$ cat config.mk
export PLATFORM = asap7
export DESIGN_NAME = dispatch_demux_flat
export DESIGN_NICKNAME = d
export VERILOG_FILES = /design/src/rtl/dispatch_demux_pkg.sv /design/src/rtl/dispatch_demux_if.sv /design/src/rtl/dispatch_demux_lane_fifo.sv /design/src/rtl/dispatch_demux.sv /design/src/flat_wrapper.sv
export SDC_FILE = /design/constraint.sdc
export NUM_CORES = 1
export LEC_CHECK = 0
export CAP_MARGIN = 5
export CORE_ASPECT_RATIO = 0.9
export CORE_UTILIZATION = 53
export CORNER = BC
export DETAILED_ROUTE_END_ITERATION = 12
export DONT_BUFFER_PORTS = 1
export PLACE_DENSITY = 0.77
export SLEW_MARGIN = 0
export SYNTH_ARGS = -nofsm -noshare
export SYNTH_HDL_FRONTEND = slang
export SYNTH_SLANG_ARGS = --single-unit
$ cat constraint.sdc
# times in ps, capacitances in fF
create_clock -name clk -period 220 [get_ports clk]
set_input_delay 33 -clock clk [delete_from_list [all_inputs] [get_ports clk]]
set_output_delay 33 -clock clk [all_outputs]
set_load 2 [all_outputs]
$ cat src/rtl/dispatch_demux_pkg.sv
// Shared constants for the decode-to-issue dispatch demux and the issue logic behind it.
// Lane indices name the execution-unit issue slots fed by each demux output.
package dispatch_demux_pkg;

  localparam int DD_DATA_W    = 32;
  localparam int DD_SEL_W     = 2;
  localparam int DD_MAX_PORTS = 4;
  localparam int DD_DEPTH     = 4;

  localparam logic [DD_SEL_W-1:0] LANE_ALU0 = 2'd0;
  localparam logic [DD_SEL_W-1:0] LANE_ALU1 = 2'd1;
  localparam logic [DD_SEL_W-1:0] LANE_LSU  = 2'd2;
  localparam logic [DD_SEL_W-1:0] LANE_BRU  = 2'd3;

  // A select code is routable only when it names a lane that is actually built.
  function automatic logic dd_sel_legal(input logic [DD_SEL_W-1:0] sel, input int num_ports);
    return int'(sel) < num_ports;
  endfunction

endpackage

$ cat src/rtl/dispatch_demux_if.sv
// Upstream and per-lane downstream valid/ready bundle of the dispatch demux.
// The master side is decode plus the issue consumers; the slave side is the demux.
interface dispatch_demux_if
  import dispatch_demux_pkg::*;
#(
  parameter int DATA_W    = DD_DATA_W,
  parameter int NUM_PORTS = DD_MAX_PORTS,
  parameter int SEL_W     = DD_SEL_W
);

  logic                          in_valid;
  logic                          in_ready;
  logic [DATA_W-1:0]             in_data;
  logic [SEL_W-1:0]              in_select;
  logic [NUM_PORTS-1:0]          out_valid;
  logic [NUM_PORTS-1:0]          out_ready;
  logic [NUM_PORTS*DATA_W-1:0]   out_data;

  modport master (
    output in_valid, in_data, in_select, out_ready,
    input  in_ready, out_valid, out_data
  );

  modport slave (
    input  in_valid, in_data, in_select, out_ready,
    output in_ready, out_valid, out_data
  );

endinterface

$ cat src/rtl/dispatch_demux_lane_fifo.sv
// One destination lane: a DEPTH-entry FIFO with extended pointers and a synchronous flush.
// The storage array is deliberately left out of reset; only the pointers define contents.
module dispatch_lane_fifo #(
  parameter int DATA_W = 32,
  parameter int DEPTH  = 4
) (
  input  logic              clk,
  input  logic              reset,
  input  logic              flush,
  input  logic              push,
  input  logic              pop,
  input  logic [DATA_W-1:0] wdata,
  output logic              full,
  output logic              empty,
  output logic [DATA_W-1:0] head
);

  localparam int AW = $clog2(DEPTH);

  logic [DATA_W-1:0] mem [DEPTH];
  logic [AW:0]       wptr;
  logic [AW:0]       rptr;
  logic              do_push;
  logic              do_pop;

  assign empty   = (wptr == rptr);
  assign full    = (wptr[AW] != rptr[AW]) && (wptr[AW-1:0] == rptr[AW-1:0]);
  assign do_push = push && !full && !flush;
  assign do_pop  = pop && !empty && !flush;
  assign head    = mem[rptr[AW-1:0]];

  // Flush discards everything queued by catching the read pointer up to the write pointer.
  always_ff @(posedge clk or posedge reset) begin
    if (reset) begin
      wptr <= '0;
      rptr <= '0;
    end else if (flush) begin
      rptr <= wptr;
    end else begin
      if (do_push) wptr <= wptr + 1'b1;
      if (do_pop)  rptr <= rptr + 1'b1;
    end
  end

  always_ff @(posedge clk) begin
    if (do_push) mem[wptr[AW-1:0]] <= wdata;
  end

endmodule

$ cat src/rtl/dispatch_demux.sv
// Steers one decoded word to an issue-slot lane by select code, one FIFO per lane.
// Words with a select naming a lane that is not built are accepted and dropped.
module dispatch_demux
  import dispatch_demux_pkg::*;
#(
  parameter int DATA_W    = DD_DATA_W,
  parameter int NUM_PORTS = DD_MAX_PORTS,
  parameter int SEL_W     = DD_SEL_W,
  parameter int DEPTH     = DD_DEPTH
) (
  input  logic               clk,
  input  logic               reset,
  input  logic               flush,
  dispatch_demux_if.slave    bus,
  output logic               drop_err,
  output logic               idle
);

  logic [NUM_PORTS-1:0]        full;
  logic [NUM_PORTS-1:0]        empty;
  logic [NUM_PORTS-1:0]        push;
  logic [DATA_W-1:0]           head [NUM_PORTS];
  logic [NUM_PORTS*DATA_W-1:0] out_data_c;
  logic                        sel_legal;
  logic                        sel_full;
  logic                        accept;

  assign sel_legal = dd_sel_legal(bus.in_select, NUM_PORTS);

  // Ready looks only at the registered full flag, so a same-cycle pop never frees a slot early.
  always_comb begin
    sel_full = 1'b0;
    for (int i = 0; i < NUM_PORTS; i++) begin
      if (bus.in_select == SEL_W'(i)) sel_full = full[i];
    end
  end

  assign bus.in_ready = !flush && (!sel_legal || !sel_full);
  assign accept       = bus.in_valid && bus.in_ready;

  for (genvar g = 0; g < NUM_PORTS; g++) begin : g_lane
    assign push[g] = accept && sel_legal && (bus.in_select == SEL_W'(g));

    dispatch_lane_fifo #(
      .DATA_W (DATA_W),
      .DEPTH  (DEPTH)
    ) u_lane (
      .clk    (clk),
      .reset  (reset),
      .flush  (flush),
      .push   (push[g]),
      .pop    (bus.out_ready[g]),
      .wdata  (bus.in_data),
      .full   (full[g]),
      .empty  (empty[g]),
      .head   (head[g])
    );
  end

  always_comb begin
    out_data_c = '0;
    for (int i = 0; i < NUM_PORTS; i++) begin
      out_data_c[i*DATA_W +: DATA_W] = empty[i] ? '0 : head[i];
    end
  end

  assign bus.out_data  = out_data_c;
  assign bus.out_valid = ~empty;
  assign idle          = &empty;

  always_ff @(posedge clk or posedge reset) begin
    if (reset) drop_err <= 1'b0;
    else       drop_err <= accept && !sel_legal;
  end

endmodule

$ cat src/flat_wrapper.sv
// flat-port wrapper written by rule: the top's interface ports become plain ports
module dispatch_demux_flat import dispatch_demux_pkg::*;
#(
  parameter int DATA_W    = DD_DATA_W,
  parameter int NUM_PORTS = DD_MAX_PORTS,
  parameter int SEL_W     = DD_SEL_W,
  parameter int DEPTH     = DD_DEPTH
)
  (clk, reset, flush, drop_err, idle, bus_in_valid, bus_in_data, bus_in_select, bus_out_ready, bus_in_ready, bus_out_valid, bus_out_data);
  dispatch_demux_if #(.DATA_W(DATA_W), .NUM_PORTS(NUM_PORTS), .SEL_W(SEL_W)) bus_i ();
  input  logic clk;
  input  logic reset;
  input  logic flush;
  output logic drop_err;
  output logic idle;
  input wire logic [$bits(bus_i.in_valid)-1:0] bus_in_valid;
  input wire logic [$bits(bus_i.in_data)-1:0] bus_in_data;
  input wire logic [$bits(bus_i.in_select)-1:0] bus_in_select;
  input wire logic [$bits(bus_i.out_ready)-1:0] bus_out_ready;
  output wire logic [$bits(bus_i.in_ready)-1:0] bus_in_ready;
  output wire logic [$bits(bus_i.out_valid)-1:0] bus_out_valid;
  output wire logic [$bits(bus_i.out_data)-1:0] bus_out_data;
  assign bus_i.in_valid = bus_in_valid;
  assign bus_i.in_data = bus_in_data;
  assign bus_i.in_select = bus_in_select;
  assign bus_i.out_ready = bus_out_ready;
  assign bus_in_ready = bus_i.in_ready;
  assign bus_out_valid = bus_i.out_valid;
  assign bus_out_data = bus_i.out_data;
  dispatch_demux #(.DATA_W(DATA_W), .NUM_PORTS(NUM_PORTS), .SEL_W(SEL_W), .DEPTH(DEPTH)) u_core (.clk(clk), .reset(reset), .flush(flush), .bus(bus_i), .drop_err(drop_err), .idle(idle));
endmodule
==> key figures, run 1 <==
Synthesis
  – Synth Cell Area: between 300 and 400 um2
  – Distinct cells, synth: 30
  – Syn Area/Cell: 0.1238 um2
  – Post-synthesis sequential area ratio: 0.4188
  – Top_reg_cell synth: DFFHQNx1
  – Syn Inst Count: between 3000 and 4000
  – YS warnings: 1
  – Seq cells post-synth: 536
  – Post-synth ARST share: 0.04478

Global route
  – Global Route M2 Usage: 0.3333
  – Total global routing overflow: 0
  – M4 GRT Util: 0.05221
  – First-pass GRT wire length: 14730 um
  – Top Usage Layer GRT: M2
  – M3 Use GR: 0.2868
  – GRT Total Usage: 0.1433
  – Vias in the first global route: 25263
  – Largest net degree at the start of global routing: 130

Worst setup path
  – WS Path Type: reg -> out
  – Worst setup startpoint: u_core.g_lane[0].u_lane.rptr[1]
  – Worst Reg-to-Reg Cells: 10
  – Critical path peak fanout: 2
  – Critical path arrival: around 250 ps
  – Required arrival time at the worst endpoint: 187 ps
  – Worst r2r dst: u_core.g_lane[2].u_lane.mem[0][8]
  – Critical path capture point type: output pin
  – Element type at the critical path start: flop
  – R2R Setup Slk: -56 ps
  – R2r startpoint: u_core.g_lane[1].u_lane.rptr[0]

Drt
  – Routed wire per std cell: 3.000 um
  – Total Wirelength: 10520 um
  – Number of DRC markers in iteration 0: 791
  – Residual DRC: 0
  – Vias: 29297
  – Vias/cell: between 8 and 9
  – Initial DRT Pass Iterations: 4
  – Antenna viol nets, final: 0

Placed design
  – Buffers on Ports: 0
  – Pre-CTS setup slack: -18.74 ps
  – GP Congestion: 0.5701
  – Dpl cells: 3151
  – Post-DP HPWL: ~5600 um

Worst hold path
  – Worst hold path class: in -> reg
  – Hold Path End: u_core.g_lane[0].u_lane.rptr[2]
  – Hold path start: flush
  – Cell depth of the worst min-delay path: 4

Clock tree
  – Cts bufs inserted: 27
  – CTS tree: done
  – Clk pin slew, worst setup/hold paths: around 16 ps
  – H-tree levels: 1
  – Root buffer cell: BUFx8
  – Clock sinks: 536
  – Clock Latency Late Sink: around 79 ps
  – Clock buffer depth: 3

Cells and area
  – Share of cells above drive strength 1: 0.3844
  – Synthesis-to-layout area growth: 14.98%
  – Finished Layout Cells: ~3500
  – Diode count: 0
  – Commonest cells after routing, fill and taps aside: 512 x DFFHQNx1, 398 x INVx1, 297 x OA21x2
  – Final #Nets: about 3300
  – Filler cells: 3079
  – Most common cell after layout, fill and taps aside: DFFHQNx1

Die
  – Num ports: ~180
  – Rows: 93
  – Die width: 30.16 um
  – Height of the chip: 27.34 um
  – Die ar.: 824.5 um2
  – Initial Util: 0.5364
  – Core Box Area: 705.1 um2

Timing
  – Highest clock rate: around 3500 MHz
  – Setup TNS Final: -20829 ps
  – Final setup viols: 634
  – Worst slew pin tran: 275.8 ps
  – Min Tclk post-route: 284.5 ps
  – Slew HR: 0.1380
  – Slew Viols, Final: 0
  – Final worst-path cycle share: 1.293
  – RSZ-0062 raised after global routing: yes
  – Fin. Hold Viols: 0
  – Clk_skew: 9.779 ps
  – Worst Slack Setup Final: -64.49 ps

Power and ir drop
  – Worst vdd ir: between 0.015 and 0.02 V
  – P_leak: around 0.29 uW
  – Cell area power density: 53630 mW/mm2

Run
  – Max Cap Viol: 0

Status
  – Failing checks: setup timing
  – Status: finished with violations
synthesized netlist by cell type (all sizes together) (9+ instances only):
library cell / count / area, um2
OR4: 130 / 13.27
OA21: 297 / 30.31
OA211: 256 / 29.86
XNOR2: 25 / 4.010
NOR2: 234 / 20.47
OR3: 12 / 1.050
NAND2: 295 / 25.81
DFFHQN: 512 / 149.3
AND4: 132 / 13.47
XOR2: 12 / 1.925
AO21: 359 / 32.41
AND3: 19 / 1.662
INV: 403 / 17.63
AOI21: 9 / 1.050
DFFASRHQN: 24 / 9.098
AND2: 12 / 1.050
BUF: 306 / 23.71
final cells by class:
class / count / area, um2 / area share
Multi-Input combinational cell: 1811 / 183.0 / 0.4208
Sequential cell: 536 / 158.4 / 0.3643
Timing Repair Buffer: 450 / 55.97 / 0.1287
Inverter: 403 / 17.85 / 0.04104
Clock buffer: 41 / 10.63 / 0.02444
Tap cell: 233 / 6.794 / 0.01562
Clock inverter: 9 / 1.137 / 0.002615
Tie cell: 25 / 1.094 / 0.002515
metrics by stage:
stage                     power, uW  utilization  instance area, um2  hold WS [ps]
after global routing          23870       0.6167               434.8        -1.173
after floorplan               17010            -               379.9         35.54
after detailed placement      18050       0.5384               379.6         36.96
after global placement        17930       0.5384               379.6         36.47
after CTS                     22630       0.6011               423.8        -40.02
final                         23320       0.6167               434.8        0.6277
cells by family (layout without fill, tap and decap cells):
family,count (synthesis),in the layout,synth area share
flip-flops,536,536,0.4188
XOR/XNOR,37,37,0.01569
buffers and inverters,709,903,0.1093
AND/OR/NAND/NOR,848,851,0.2077
other,2,25,0.0002313
AO/OA/AOI/OAI,923,923,0.2483
critical path, stage by stage, from the launching register on:
cell and delay (ps):
DFFASRHQNx1 52, XOR2x2 25, OR5x1 38, AND5x2 24, BUFx6f 13, AO21x2 21
repair_timing:
item	in CTS	in global routing
gates resized for setup	294	138
hold buffers	123	6
pin swaps	120	121
cloned	64	23
setup buffers	70	24
hold endpoints to repair	554	5
endpoints found under the setup margin	426	496
worst max-delay path by stage:
| stage | endpoint | slack, ps | depth (start not counted) |
|---|---|---|---|
| 2_1_floorplan | u_core.g_lane[1].u_lane.mem[0][18] | -7 | 7 |
| 3_3_place_gp | u_core.g_lane[2].u_lane.mem[2][17] | -13 | 6 |
| 3_5_place_dp | u_core.g_lane[2].u_lane.mem[0][30] | -19 | 6 |
| 4_1_cts | bus_in_ready | -64 | 5 |
| 5_1_grt | bus_out_data[124] | -73 | 5 |
| 6_report | bus_in_ready | -64 | 5 |
power by group:
group	internal, uW	switching (uW)	total [uW]
registers	6900	1220	8120
logic	6750	5710	12500
clock network	1390	1340	2730
total	15000	8280	23300
layer usage:
metal | routed length (um) | part of all wire
M2 | 3312 | 0.31
M3 | 4917 | 0.47
M4 | 1906 | 0.18
M5 | 375 | 0.036
M6 | 10 | 0.00095
M7 | 0 | 0
registers in the layout (all words and copies together), names as in the netlist:
register	cells
u_core.g_lane.u_lane.mem	512
u_core.g_lane.u_lane.wptr	12
u_core.g_lane.u_lane.rptr	12
Power figures use the tool's default switching activity.
==> run 2: changes to the inputs <==
==> constraint.sdc (replaced) <==
# times in ps, capacitances in fF
create_clock -name clk -period 220 [get_ports clk]
set_input_delay 33 -clock clk [delete_from_list [all_inputs] [get_ports clk]]
set_output_delay 33 -clock clk [all_outputs]
set_load 5 [all_outputs]
==> run 2 against run 1 <==
The run ends with slew limit, setup timing unresolved; die area stayed put; non-clock buffer count decreased by 59; sequential power shrank 0.5%; cell count is 1.8% lower; clock-buffer cell count up 1; global-route usage decreased by 0.28 points; critical endpoint is now u_core.g_lane[1].u_lane.mem[2][2]; largest power group unchanged.
==> key figures, run 2 (same netlist as run 1, synthesis figures left out) <==
Cells and area
  – Commonest cells after routing, fill and taps aside: 512 x DFFHQNx1, 398 x INVx1, 297 x OA21x2
  – Reg area: 158.4 um2
  – Final #Nets: 3237
  – Filler cells: 3293
  – Design area: 426.6 um2
  – Footprint of the multi-input gates: between 150 and 200 um2
  – Most common cell after layout, fill and taps aside: DFFHQNx1
  – Number of flip-flops in the largest register: about 500
  – Diode count: 0
  – Synthesis-to-layout area growth: 12.80%
  – Share of cells above drive strength 1: 0.3610

Drt
  – Routed wire per std cell: approximately 3.0 um
  – Vias/cell: 8.299
  – Number of DRC markers in iteration 0: 840
  – Initial DRT Pass Iterations: 6
  – Residual DRC: 0
  – Antenna viol nets, final: 0
  – Total Wirelength: 10320 um
  – Vias: around 29000

Timing
  – Setup TNS Final: -19965 ps
  – Fin. Hold Viols: 0
  – RSZ-0062 raised after global routing: yes
  – Min Tclk post-route: 291.9 ps
  – Clk_skew: 9.022 ps
  – Slew HR: -0.07657
  – Final worst-path cycle share: 1.327
  – Final setup viols: 612
  – Worst Slack Setup Final: -71.86 ps
  – Slew Viols, Final: 31
  – Highest clock rate: 3426 MHz
  – Worst slew pin tran: 344.5 ps

Worst setup path
  – Stages on the worst setup path: 4
  – Required arrival time at the worst endpoint: approximately 300 ps
  – Critical path peak fanout: approximately 130
  – Largest delay contributor family on the critical path: simple AND/OR/NAND/NOR gates
  – CP max-delay cell: OR4x1
  – Critical path capture point type: flop
  – R2r startpoint: u_core.g_lane[1].u_lane.wptr[1]
  – Worst r2r dst: u_core.g_lane[1].u_lane.mem[2][2]
  – Critical path arrival: 364 ps
  – Worst Reg-to-Reg Cells: 4
  – WS Path Type: reg -> reg
  – Buf/Inv on CP: 2
  – R2R Setup Slk: -72 ps
  – Worst path max stage delay: 70 ps
  – Crit-path cells: BUFx3 -> BUFx6f -> OR4x1 -> OA21x2
  – Element type at the critical path start: flop

Placed design
  – GP Congestion: 0.5674
  – Post-DP HPWL: 5568 um
  – Buffers on Ports: 0
  – Area after DPL: 378.9 um2

Global route
  – First-pass GRT wire length: approximately 14000 um
  – GRT Total Usage: 0.1406
  – Global Route M2 Usage: 0.3184
  – Top Usage Layer GRT: M2
  – Total global routing overflow: 0
  – M3 Use GR: 0.2866
  – M4 GRT Util: 0.05202
  – Largest net degree at the start of global routing: 130
  – Vias in the first global route: ~25000

Clock tree
  – Clock Latency Late Sink: 77 ps
  – Cts bufs inserted: 27
  – Root buffer cell: BUFx8
  – Clk pin slew, worst setup/hold paths: 15 ps
  – CTS tree: done
  – Clock buffer depth: 3
  – H-tree levels: 1
  – Clock sinks: 536

Power and ir drop
  – Seq pwr share: 0.339
  – Worst vdd ir: approximately 0.015 V
  – Clock power frac: 0.117
  – Psw: ~9000 uW
  – P_leak: 0.2806 uW
  – Comb pwr share: 0.544
  – Cell area power density: 55820 mW/mm2
  – Sw frac: 0.3802
  – Pint: 14760 uW

Die
  – Core Box Area: roughly 710 um2
  – Rows: 93
  – Height of the chip: 27.34 um
  – Die ar.: approximately 800 um2
  – Num ports: 177
  – Initial Util: 0.5364
  – Die width: between 30 and 40 um

Worst hold path
  – Hold path start: flush
  – Hold Path End: u_core.g_lane[3].u_lane.rptr[2]
  – Worst hold path class: in -> reg
  – Cell depth of the worst min-delay path: 4

Status
  – Failing checks: slew limit, setup timing
  – Status: finished with violations

Run
  – Max Cap Viol: 0
-- run 2: worst max path at each step --
stage                                         start                                 end  slack, ps
global route        u_core.g_lane[0].u_lane.rptr[0]                    bus_out_data[10]        -76
detailed placement  u_core.g_lane[0].u_lane.wptr[1]   u_core.g_lane[2].u_lane.mem[0][8]        -19
global placement    u_core.g_lane[0].u_lane.wptr[1]  u_core.g_lane[2].u_lane.mem[0][12]        -17
finish              u_core.g_lane[1].u_lane.wptr[1]   u_core.g_lane[1].u_lane.mem[2][2]        -72
floorplan           u_core.g_lane[0].u_lane.wptr[0]                        bus_in_ready         -8
CTS                 u_core.g_lane[0].u_lane.rptr[0]                     bus_out_data[1]        -70
-- run 2: worst reg2reg max path, stage delays in order (launching register included) --
cell and delay, ps:
DFFASRHQNx1 50, BUFx3 20, BUFx6f 26, OR4x1 177, OA21x2 15
-- run 2: routing by layer --
layer	vias to the layer above	routed length (um)
M1	10499	-
M2	15293	3266
M3	2543	4902
M4	262	1793
M5	2	355
M6	0	1
M7	-	0
-- run 2: layout make-up --
cell class / count / area share
tie cells: 25 / 0.002563
repair buffers: 391 / 0.1162
well taps: 233 / 0.01593
clock buffers: 42 / 0.02663
inverters: 403 / 0.04173
multi-input cells: 1811 / 0.4246
flip-flops and latches: 536 / 0.3713
clock inverters: 5 / 0.0009912
-- run 2: stage by stage --
| stage | util | hold slack [ps] | instances | setup WS [ps] | power [uW] |
|---|---|---|---|---|---|
| after detailed placement | 0.5374 | 36.68 | 3142 | -19.18 | 19150 |
| after global routing | 0.6050 | 1.743 | 3446 | -76.43 | 24390 |
| after CTS | 0.5883 | 0.2084 | 3379 | -69.76 | 23220 |
| after global placement | 0.5374 | 36.35 | 3142 | -16.92 | 19020 |
| after floorplan | - | 35.54 | 3078 | -7.880 | 18170 |
| final | 0.6050 | 6.485 | 3446 | -71.86 | 23810 |
-- run 2: power by group through the flow --
stage	Clock, uW	Sequential (uW)	Combinational, uW
final	2770	8080	13000
after global routing	2860	8160	13400
after CTS	2760	8070	12400
after detailed placement	0	8200	10900
after floorplan	0	8090	10100
after global placement	0	8170	10800
-- run 2: repair_timing --
action	4_1_cts	5_1_grt
hold buffers	91	4
endpoints found under the setup margin	439	529
resized for setup	221	156
setup buffers	43	39
pin swaps	48	89
hold endpoints to repair	550	6
gates cloned	57	37
